### src/rtl/blink_decoder.sv
// Recovers the blink speed (fast/slow) and blink presence from a sampled LED drive waveform
// by measuring rise-to-rise periods and locking after two agreeing classifications.
module blink_decoder #(
  parameter int FAST_PERIOD = 20000,
  parameter int SLOW_PERIOD = 200000,
  parameter int TOL_SHIFT   = 3,
  parameter int TIMEOUT     = 400000,
  parameter int CNT_W       = 20
) (
  input  logic             i_clock,
  input  logic             i_reset,
  input  logic             i_led_drive,
  output logic             o_active,
  output logic             o_valid,
  output logic             o_speed,
  output logic [CNT_W-1:0] o_period,
  output logic             o_error
);

  localparam int W1 = CNT_W + 1;
  localparam logic [W1-1:0] FAST_LO = W1'(FAST_PERIOD - (FAST_PERIOD >> TOL_SHIFT));
  localparam logic [W1-1:0] FAST_HI = W1'(FAST_PERIOD + (FAST_PERIOD >> TOL_SHIFT));
  localparam logic [W1-1:0] SLOW_LO = W1'(SLOW_PERIOD - (SLOW_PERIOD >> TOL_SHIFT));
  localparam logic [W1-1:0] SLOW_HI = W1'(SLOW_PERIOD + (SLOW_PERIOD >> TOL_SHIFT));
  localparam logic [CNT_W-1:0] TIMEOUT_C = CNT_W'(TIMEOUT);

  typedef enum logic [1:0] {IDLE, ARMED, CONFIRM, LOCKED} state_t;

  state_t           state_reg, state_next;
  logic [2:0]       sync_reg;
  logic [CNT_W-1:0] cnt_reg;
  logic             active_reg, active_next;
  logic             valid_reg, valid_next;
  logic             speed_reg, speed_next;
  logic             cand_reg, cand_next;
  logic             error_reg, error_next;
  logic [CNT_W-1:0] period_reg, period_next;

  logic          rise;
  logic [W1-1:0] period_ext;
  logic          is_fast, is_slow, cls_ok, timeout;

  // sync_reg[1:0] is the two-flop synchronizer, sync_reg[2] the edge-detect delay
  assign rise       = sync_reg[1] & ~sync_reg[2];
  assign period_ext = {1'b0, cnt_reg};
  assign is_fast    = (period_ext >= FAST_LO) && (period_ext <= FAST_HI);
  assign is_slow    = !is_fast && (period_ext >= SLOW_LO) && (period_ext <= SLOW_HI);
  assign cls_ok     = is_fast | is_slow;
  // A rise on the saturation cycle takes priority over the timeout
  assign timeout    = (cnt_reg == TIMEOUT_C) && (state_reg != IDLE) && !rise;

  always_ff @(posedge i_clock or posedge i_reset) begin
    if (i_reset) begin
      sync_reg   <= '0;
      cnt_reg    <= '0;
      state_reg  <= IDLE;
      active_reg <= 1'b0;
      valid_reg  <= 1'b0;
      speed_reg  <= 1'b0;
      cand_reg   <= 1'b0;
      error_reg  <= 1'b0;
      period_reg <= '0;
    end else begin
      sync_reg <= {sync_reg[1:0], i_led_drive};
      if (rise)
        cnt_reg <= CNT_W'(1);
      else if (cnt_reg != TIMEOUT_C)
        cnt_reg <= cnt_reg + CNT_W'(1);
      state_reg  <= state_next;
      active_reg <= active_next;
      valid_reg  <= valid_next;
      speed_reg  <= speed_next;
      cand_reg   <= cand_next;
      error_reg  <= error_next;
      period_reg <= period_next;
    end
  end

  always_comb begin
    state_next  = state_reg;
    active_next = active_reg;
    valid_next  = valid_reg;
    speed_next  = speed_reg;
    cand_next   = cand_reg;
    period_next = period_reg;
    error_next  = 1'b0;
    if (rise) begin
      // The first rise after IDLE is only a reference, not a period
      if (state_reg != IDLE)
        period_next = cnt_reg;
      case (state_reg)
        IDLE: begin
          state_next  = ARMED;
          active_next = 1'b1;
        end
        ARMED: begin
          if (cls_ok) begin
            cand_next  = is_fast;
            state_next = CONFIRM;
          end else begin
            error_next = 1'b1;
          end
        end
        CONFIRM: begin
          if (!cls_ok) begin
            error_next = 1'b1;
            state_next = ARMED;
          end else if (is_fast == cand_reg) begin
            state_next = LOCKED;
            valid_next = 1'b1;
            speed_next = is_fast;
          end else begin
            cand_next = is_fast;
          end
        end
        LOCKED: begin
          if (!cls_ok) begin
            error_next = 1'b1;
            valid_next = 1'b0;
            state_next = ARMED;
          end else if (is_fast != cand_reg) begin
            valid_next = 1'b0;
            cand_next  = is_fast;
            state_next = CONFIRM;
          end
        end
        default: state_next = IDLE;
      endcase
    end else if (timeout) begin
      active_next = 1'b0;
      valid_next  = 1'b0;
      state_next  = IDLE;
    end
  end

  assign o_active = active_reg;
  assign o_valid  = valid_reg;
  assign o_speed  = speed_reg;
  assign o_period = period_reg;
  assign o_error  = error_reg;

endmodule

### config.mk
export PLATFORM = ihp-sg13g2
export DESIGN_NAME = blink_decoder
export DESIGN_NICKNAME = d
export VERILOG_FILES = /design/src/rtl/blink_decoder.sv
export SDC_FILE = /design/constraint.sdc
export NUM_CORES = 1
export LEC_CHECK = 0
export BUFFER_PORTS_ARGS = -buffer_cell sg13g2_buf_2
export CAP_MARGIN = 30
export CORE_ASPECT_RATIO = 0.8
export CORE_MARGIN = 24
export CORE_UTILIZATION = 40
export DETAILED_ROUTE_END_ITERATION = 8
export GPL_TIMING_DRIVEN = 1
export SYNTH_ARGS = -nofsm -noshare
export SYNTH_HDL_FRONTEND = slang
export SYNTH_SLANG_ARGS = --single-unit
### constraint.sdc
create_clock -name i_clock -period 1.8 [get_ports i_clock]
set_input_delay 0.27 -clock i_clock [delete_from_list [all_inputs] [get_ports i_clock]]
set_output_delay 0.27 -clock i_clock [all_outputs]
set_load 0.02 [all_outputs]
==> flow_metrics.tcl, run 1 <==
set metrics [dict create \
    grt_max_degree 9 \
    syn_avg_cell_area_um2 19.1 \
    core_area_um2 10700 \
    drtIter0Drc 81 \
    finalMaxSlewViolations 0 \
    cp-end-kind "register" \
    syn_area_um2 4490 \
    wl_metal2_mm 3.35 \
    min_path_type "in -> reg" \
    wl_per_cell_um 25.6 \
    initial_core_util_pct 41.9 \
    dpl.hpwl_mm 5.53 \
    clock_latency_ps 240 \
    tritoncts "built" \
    holdWs_ps 122 \
    port_buffers 26 \
    multiInputGateArea_um2 1850 \
    slew-limit-headroom_pct 86.0 \
    cp_slowest_stage_delay_ps 240 \
    vias_per_cell 6.31 \
    drive_gt1_share_pct 15.3 \
    wl_metal3_mm 3.79 \
    numCtsBuffers 9 \
    ys_seq_area_share_pct 54.6 \
    p_leak_nw 383 \
    route.metal4.wl_um 204 \
    fin_tns_setup_ps 0 \
    area_growth_pct 8.93 \
    setup_viol 0 \
    postCtsSetupRepairBufs 0 \
    antenna_found_initial 0 \
    ir_drop_mv 4.81 \
    max_freq_ghz 0.672 \
    gp_congestion 0.487 \
    seqCellArea_um2 2450 \
    io_pins 27 \
    grt_pass1_vias 1955 \
    start_kind "register" \
    path_cells "buf_1, nand3_1, o21ai_1, nand4_1, a221oi_1, o21ai_1, a21o_1" \
    hold_buffers 0 \
    status "finished clean" \
    drc_errors 0 \
    root_buffer "buf_4" \
    arrival_ps 1610 \
    cp_common_cell "o21ai_1" \
    gr-usage-all-layers_pct 4.50 \
    htree_levels 3 \
    crit_required_ps 1920 \
    hold_viol 0 \
    cts_resized 0 \
    yosys.area.top_type_share_pct 54.6 \
    yosysMostFrequentCell "dfrbpq_1" \
    synthTopCellsByCount "dfrbpq_1, nor2_1, mux2_1" \
    vias 1810 \
    yosysTopAreaCell "dfrbpq_1" \
    grt_pass1_wl_mm 12.0 \
    drv_fanout 0 \
    path_buf_inv 1 \
    path_class "reg -> reg" \
    ant_nets 0 \
    critPathSlowestCell "a221oi_1" \
    worstMarginPinSlew_ps 351 \
    drtPass1Iterations 4 \
    antenna_cells 0 \
    taps 0 \
    fill_cells 642 \
    die_h_um 143 \
    synthCells 235 \
    synthFlopType "dfrbpq_1" \
    maxCapViolCount 0 \
    clkSinkCount 50 \
    min_period_over_period_pct 82.7 \
    yosysWarnings 1 \
    min_period_ps 1490 \
    fin_nets 286 \
    grt_overflow 0 \
    ys_ff_latch 50 \
    drt_wl_total_mm 7.35 \
    worstPathMaxFanout 8 \
    synth_area_leaders "dfrbpq_1, mux2_1, nor2_1" \
    pwr_density_cell_nw_per_um2 471 \
    clk_pin_slew_worst_paths_ps 50 \
    die_w_um 166 \
    rsz0062_at_grt "false" \
    syn_nets 238 \
    dieArea_um2 23800 \
    row_count 24 \
    skew_ps 8.15 \
    critical-path-top-delay-family "compound AO/OA/AOI/OAI gates" \
    synth_cell_types 33 \
    cts_max_path_buffers 2 \
]
-- report_power, final --
| group | internal, W | switching [W] |
|---|---|---|
| Clock | 0.000194 | 0.000242 |
| Combinational | 0.000102 | 0.000104 |
| Sequential | 0.00160 | 0.0000581 |
| Total | 0.00190 | 0.000404 |
-- kinds of logic (layout without fill, tap and decap cells) --
logic type / after synthesis / in the layout / synth area share [%]
buffers and inverters: 16 / 68 / 4.12
muxes: 21 / 21 / 8.53
xor gates and xnor gates: 18 / 18 / 5.82
DFF: 50 / 50 / 54.6
and+or+nand+nor: 104 / 104 / 20.8
AOI/OAI and AO/OA: 26 / 26 / 6.14
-- metrics by stage --
step	total power (W)	cell area [um^2]	setup WS, ps	util, %	std cells
CTS	0.00233	4890	333	45.6	287
finish	0.00230	4890	312	45.6	287
detailed placement	0.00189	4730	357	44.1	272
global placement	0.00189	4730	397	44.1	272
floorplan	0.00182	4490	448	-	235
global route	0.00240	4890	217	45.6	287
-- routing by layer --
| metal | vias up | global-route usage [%] | part of all wire [%] |
|---|---|---|---|
| Metal5 | - | 0 | 0.041 |
| Metal4 | 2 | 0 | 2.8 |
| Metal3 | 40 | 8.21 | 52 |
| Metal2 | 823 | 9.97 | 46 |
| Metal1 | 945 | - | - |
-- final cells by class --
cell class	instances	share of cell area [%]
flip-flops and latches	50	50.1
multi-input cells	169	37.9
repair buffers	46	7.87
clock buffers	9	2.67
inverters	7	0.779
clock inverters	6	0.668
-- cell usage in the layout (no fill, tap or decap), drive strengths merged, types with 5 or more instances in the layout --
cell type	netlist	final
nand2b	8	8
mux2	21	21
xnor2	11	11
nand2	17	17
inv	7	13
xor2	7	7
a21o	6	6
o21ai	12	12
nand4	6	6
nor4	8	8
or2	6	6
nor2b	5	5
nand3	8	8
nor2	35	35
dfrbpq	50	50
buf	9	55
-- final timing paths --
path | startpoint | end | slack, ps | cells after the start
worst max-delay path | cnt_reg[5] | state_reg[1] | 310 | 7
worst min-delay path | i_led_drive | sync_reg[0] | 120 | 1
worst max register to register | cnt_reg[5] | state_reg[1] | 310 | 7
worst min register to register | sync_reg[0] | sync_reg[1] | 190 | 0
max in group asynchronous | i_reset | o_period[11] | 950 | 4
min in group asynchronous | i_reset | cnt_reg[4] | 350 | 2
Power figures use the tool's default switching activity.
==> run 2: changes to the inputs <==
==> constraint.sdc (replaced) <==
create_clock -name i_clock -period 1.35 [get_ports i_clock]
set_input_delay 0.2025 -clock i_clock [delete_from_list [all_inputs] [get_ports i_clock]]
set_output_delay 0.2025 -clock i_clock [all_outputs]
set_load 0.02 [all_outputs]
==> run 2 against run 1 <==
  * Routed wire length is 2.1% higher
  * Fmax is 19% higher
  * Sequential power is 33% higher
  * Worst hold slack worse by 73 ps
  * Clock skew hardly changed
  * Highest routed layer is now Metal4
==> flow_metrics.tcl, run 2 (synthesis results as in run 1) <==
set metrics [dict create \
    status "finished clean" \
    wl_per_cell_um 24.3 \
    tritoncts "built" \
    skew_ps 8.58 \
    die_h_um 143 \
    fin_tns_setup_ps 0 \
    ir_drop_mv 11.3 \
    fin_nets 308 \
    most-common-layout-cells "dfrbpq_1, nor2_1, buf_2, buf_1, mux2_1" \
    ant_nets 0 \
    worstPathMaxFanout 5 \
    start_kind "register" \
    busiest_layer "Metal2" \
    min_period_ps 1250 \
    area_growth_pct 13.6 \
    timing.final.ws_setup_ps 101 \
    taps 0 \
    grt_overflow 0 \
    clkSinkCount 50 \
    place_ws_ps 20.2 \
    core_area_um2 10700 \
    pwr_density_cell_nw_per_um2 607 \
    drc_errors 0 \
    p_total_w 0.00310 \
    setup_viol 0 \
    root_buffer "buf_4" \
    row_count 24 \
    path_class "reg -> reg" \
    antenna_cells 0 \
    gr-usage-all-layers_pct 4.55 \
    maxCapViolCount 0 \
    worstMarginPinSlew_ps 238 \
    crit_required_ps 1470 \
    drv_fanout 0 \
    gr-usage-metal4_pct 0 \
    gp_congestion 0.484 \
    hold_depth 1 \
    finalMaxSlewViolations 0 \
    initial_core_util_pct 41.9 \
    seqCellArea_um2 2460 \
    drtIter0Drc 90 \
    min_path_type "in -> reg" \
    clk_pin_slew_worst_paths_ps 50 \
    die_w_um 166 \
    drt_wl_total_mm 7.50 \
    grt_pass1_wl_mm 12.2 \
    multiInputGateArea_um2 1870 \
    grt.metal3_usage_pct 8.37 \
    drive_gt1_share_pct 19.7 \
    port_buffers 26 \
    gr-usage-metal2_pct 10.0 \
    io_pins 27 \
    hold_buffers 0 \
    placedCellCount 290 \
    min_period_over_period_pct 92.5 \
    vias 1868 \
    htree_levels 3 \
    slew-limit-headroom_pct 90.5 \
    fill_cells 626 \
    fin_cells 309 \
    cts_max_path_buffers 2 \
    holdWs_ps 49.2 \
    arrival_ps 1370 \
    antenna_found_initial 0 \
    rr_worst_depth 7 \
    numCtsBuffers 9 \
    grt_max_degree 9 \
    drtPass1Iterations 4 \
    hold_viol 0 \
    dpl.hpwl_mm 5.68 \
    p_leak_nw 373 \
    final_common_cell "dfrbpq_1" \
    grt_pass1_vias 2008 \
    clock_latency_ps 240 \
    max_freq_ghz 0.801 \
    dieArea_um2 23800 \
    vias_per_cell 6.05 \
    cp-end-kind "register" \
]
==> run 2: cell type report <==
cell class,instances,area share (%)
Clock buffer,9,2.56
Timing Repair Buffer,68,11.2
Clock inverter,6,0.640
Sequential cell,50,48.3
Multi-Input combinational cell,169,36.6
Inverter,7,0.747
==> run 2: power by group <==
part           switching, W  internal [W]
Sequential        0.0000645       0.00214
Clock              0.000326      0.000259
Combinational      0.000155      0.000148
Total              0.000545       0.00255
==> run 2: stage by stage <==
stage               utilization (%)  area (um^2)
CTS                            47.0         5040
detailed placement             45.5         4880
finish                         47.6         5100
floorplan                         -         4490
global placement               45.5         4880
global route                   47.6         5100
==> run 2: layer usage <==
layer | up-vias | wire length, um | part of all wire (%)
Metal4 | 0 | 71 | 0.95
Metal3 | 23 | 3960 | 53
Metal1 | 993 | - | -
Metal5 | - | 0 | 0
Metal2 | 852 | 3470 | 46
==> run 2: repair_timing <==
item,in CTS,in global routing
gates resized for setup,0,11
setup buffers,0,4
setup endpoints to repair,0,18
==> run 2: worst paths after layout <==
kind	startpoint	to	slack (ps)
hold reg to reg	sync_reg[0]	sync_reg[1]	200
max in group asynchronous	i_reset	cnt_reg[13]	670
setup reg to reg	cnt_reg[7]	state_reg[1]	100
hold / removal	i_led_drive	sync_reg[0]	50
min in group asynchronous	i_reset	cnt_reg[5]	310
setup / recovery	cnt_reg[7]	state_reg[1]	100
==> run 2: critical path, stage by stage (launching register included) <==
cell and delay, ps:
dfrbpq_2 220, nand3_1 150, buf_2 120, nor3_1 110, a21o_1 130, a221oi_1 50
o21ai_1 190, a21o_1 150
==> run 3: changes to the inputs <==
--- a/config.mk
+++ b/config.mk
@@ -7,9 +7,9 @@
 export LEC_CHECK = 0
 export BUFFER_PORTS_ARGS = -buffer_cell sg13g2_buf_2
 export CAP_MARGIN = 30
-export CORE_ASPECT_RATIO = 0.8
 export CORE_MARGIN = 24
 export CORE_UTILIZATION = 40
+export CTS_CLUSTER_DIAMETER = 120
 export DETAILED_ROUTE_END_ITERATION = 8
 export GPL_TIMING_DRIVEN = 1
 export SYNTH_ARGS = -nofsm -noshare
==> run 3 against run 2 <==
  * Non-clock buffer count up 1
  * Critical path depth down 1
  * Worst hold slack worse by 1.3 ps
  * Sequential share of layout area down 0.31 points
  * Sequential cell count unchanged
  * First-iteration DRC count down 1.1%
  * Critical path type unchanged
==> flow_metrics.tcl, run 3 (synthesis results as in run 1) <==
set metrics [dict create \
    p_total_w 0.00309 \
    antenna_found_initial 0 \
    p_comb_share_pct 9.6 \
    crit_required_ps 1470 \
    grt_pass1_vias 1921 \
    critical_path_cell_count 6 \
    area_growth_pct 14.2 \
    drtPass1Iterations 4 \
    drc_errors 0 \
    drive_gt1_share_pct 18.7 \
    path_class "reg -> reg" \
    min_path_type "in -> reg" \
    dpl.hpwl_mm 5.87 \
    critical-path-top-delay-family "simple AND/OR/NAND/NOR gates" \
    port_buffers 26 \
    most-common-layout-cells "dfrbpq_1, buf_1, nor2_1, buf_2, mux2_1" \
    path_cells "nand3_1, nor4_2, nand2b_2, nor4_2, xnor2_1, nor2_1" \
    antenna_cells 0 \
    clk_pin_slew_worst_paths_ps 50 \
    grt_overflow 0 \
    hold_viol 0 \
    timing.final.ws_setup_ps 110 \
    die_h_um 154 \
    slew-limit-headroom_pct 90.2 \
    status "finished clean" \
    setup_viol 0 \
    skew_ps 3.86 \
    min_period_over_period_pct 91.8 \
    drv_fanout 0 \
    min_period_ps 1240 \
    p_switching_w 0.000539 \
    fin_nets 309 \
    p_leak_nw 371 \
    core_area_um2 10800 \
    min_from "i_led_drive" \
    fin_tns_setup_ps 0 \
    hold_depth 1 \
    clock_latency_ps 240 \
    post_dp_cell_area_um2 4870 \
    row_count 27 \
    cp_slowest_stage_delay_ps 230 \
    clockPowerShare_pct 18.6 \
    io_pins 27 \
    initial_core_util_pct 41.6 \
    clkSinkCount 50 \
    cp-end-kind "register" \
    final_common_cell "dfrbpq_1" \
    taps 0 \
    fin_area_um2 5130 \
    arrival_ps 1360 \
    worstPathMaxFanout 5 \
    gr-usage-all-layers_pct 4.44 \
    wl_per_cell_um 24.2 \
    reg2reg_from "cnt_reg[10]" \
    intPower_w 0.00255 \
    cts_max_path_buffers 2 \
    critPathSlowestCell "dfrbpq_1" \
    cp_common_cell "nor4_2" \
    grt_max_degree 9 \
    finalMaxSlewViolations 0 \
    maxCapViolCount 0 \
    drt_wl_total_mm 7.49 \
    path_buf_inv 0 \
    dieArea_um2 23700 \
    tritoncts "built" \
    worstMarginPinSlew_ps 245 \
    grt_pass1_wl_mm 11.9 \
    gp_congestion 0.483 \
    htree_levels 3 \
    fin_cells 310 \
    numCtsBuffers 9 \
    rr_worst_depth 6 \
    p_sw_share_pct 17.5 \
    hold_buffers 0 \
    placedCellCount 287 \
    start_kind "register" \
    vias 1834 \
    root_buffer "buf_4" \
    ant_nets 0 \
    seqPwrFrac_pct 71.7 \
    place_ws_ps 7.74 \
    drtIter0Drc 89 \
    pwr_density_cell_nw_per_um2 603 \
    setup.worst_path.start "cnt_reg[10]" \
    die_w_um 154 \
    ir_drop_mv 4.06 \
    vias_per_cell 5.92 \
    max_freq_ghz 0.806 \
]
## run 3: changes by cell type in the layout (fill, tap and decap cells not counted), sizes merged
| cell | change |
|---|---|
| buf | +1 |
## run 3: worst paths after layout
check | end | slack, ps
setup / recovery | cnt_reg[19] | 110
hold / removal | sync_reg[0] | 50
setup reg to reg | cnt_reg[19] | 110
hold reg to reg | sync_reg[1] | 200
max in group asynchronous | cnt_reg[14] | 730
min in group asynchronous | o_speed | 340
## run 3: routing by layer
metal	GRT usage (%)	wire length (um)
Metal2	10.5	3910
Metal3	7.37	3420
Metal4	0.192	163
Metal5	0	0
## run 3: what timing repair did
item                                    in CTS  in global routing
endpoints found under the setup margin       0                 11
hold endpoints to repair                     0                  0
resized for setup                            0                 11
setup buffers                                0                  8
## run 3: power by group through the flow
stage,Clock (W),Sequential [W],Combinational (W)
detailed placement,0,0.00224,0.000301
finish,0.000576,0.00222,0.000298
CTS,0.000598,0.00221,0.000306
floorplan,0,0.00226,0.000163
global route,0.000653,0.00223,0.000330
global placement,0,0.00223,0.000301
## run 3: area by class of cell
cell class / count / area [um^2]
Inverter: 7 / 38.1
Sequential cell: 50 / 2460
Clock inverter: 6 / 32.7
Clock buffer: 9 / 131
Multi-Input combinational cell: 169 / 1880
Timing Repair Buffer: 69 / 588
Fill cell: 656 / 5650
## run 3: worst register-to-register path: stages (launching register included)
cell,delay [ps]
dfrbpq_1,230
nand3_1,150
nor4_2,230
nand2b_2,140
nor4_2,200
xnor2_1,130
nor2_1,40
## run 3: per-stage QoR
step / utilization [%] / hold WS, ps
2_1_floorplan: - / 184
4_1_cts: 46.7 / 35.7
6_report: 47.6 / 47.9
3_3_place_gp: 45.2 / 186
3_5_place_dp: 45.2 / 186
5_1_grt: 47.6 / 18.3
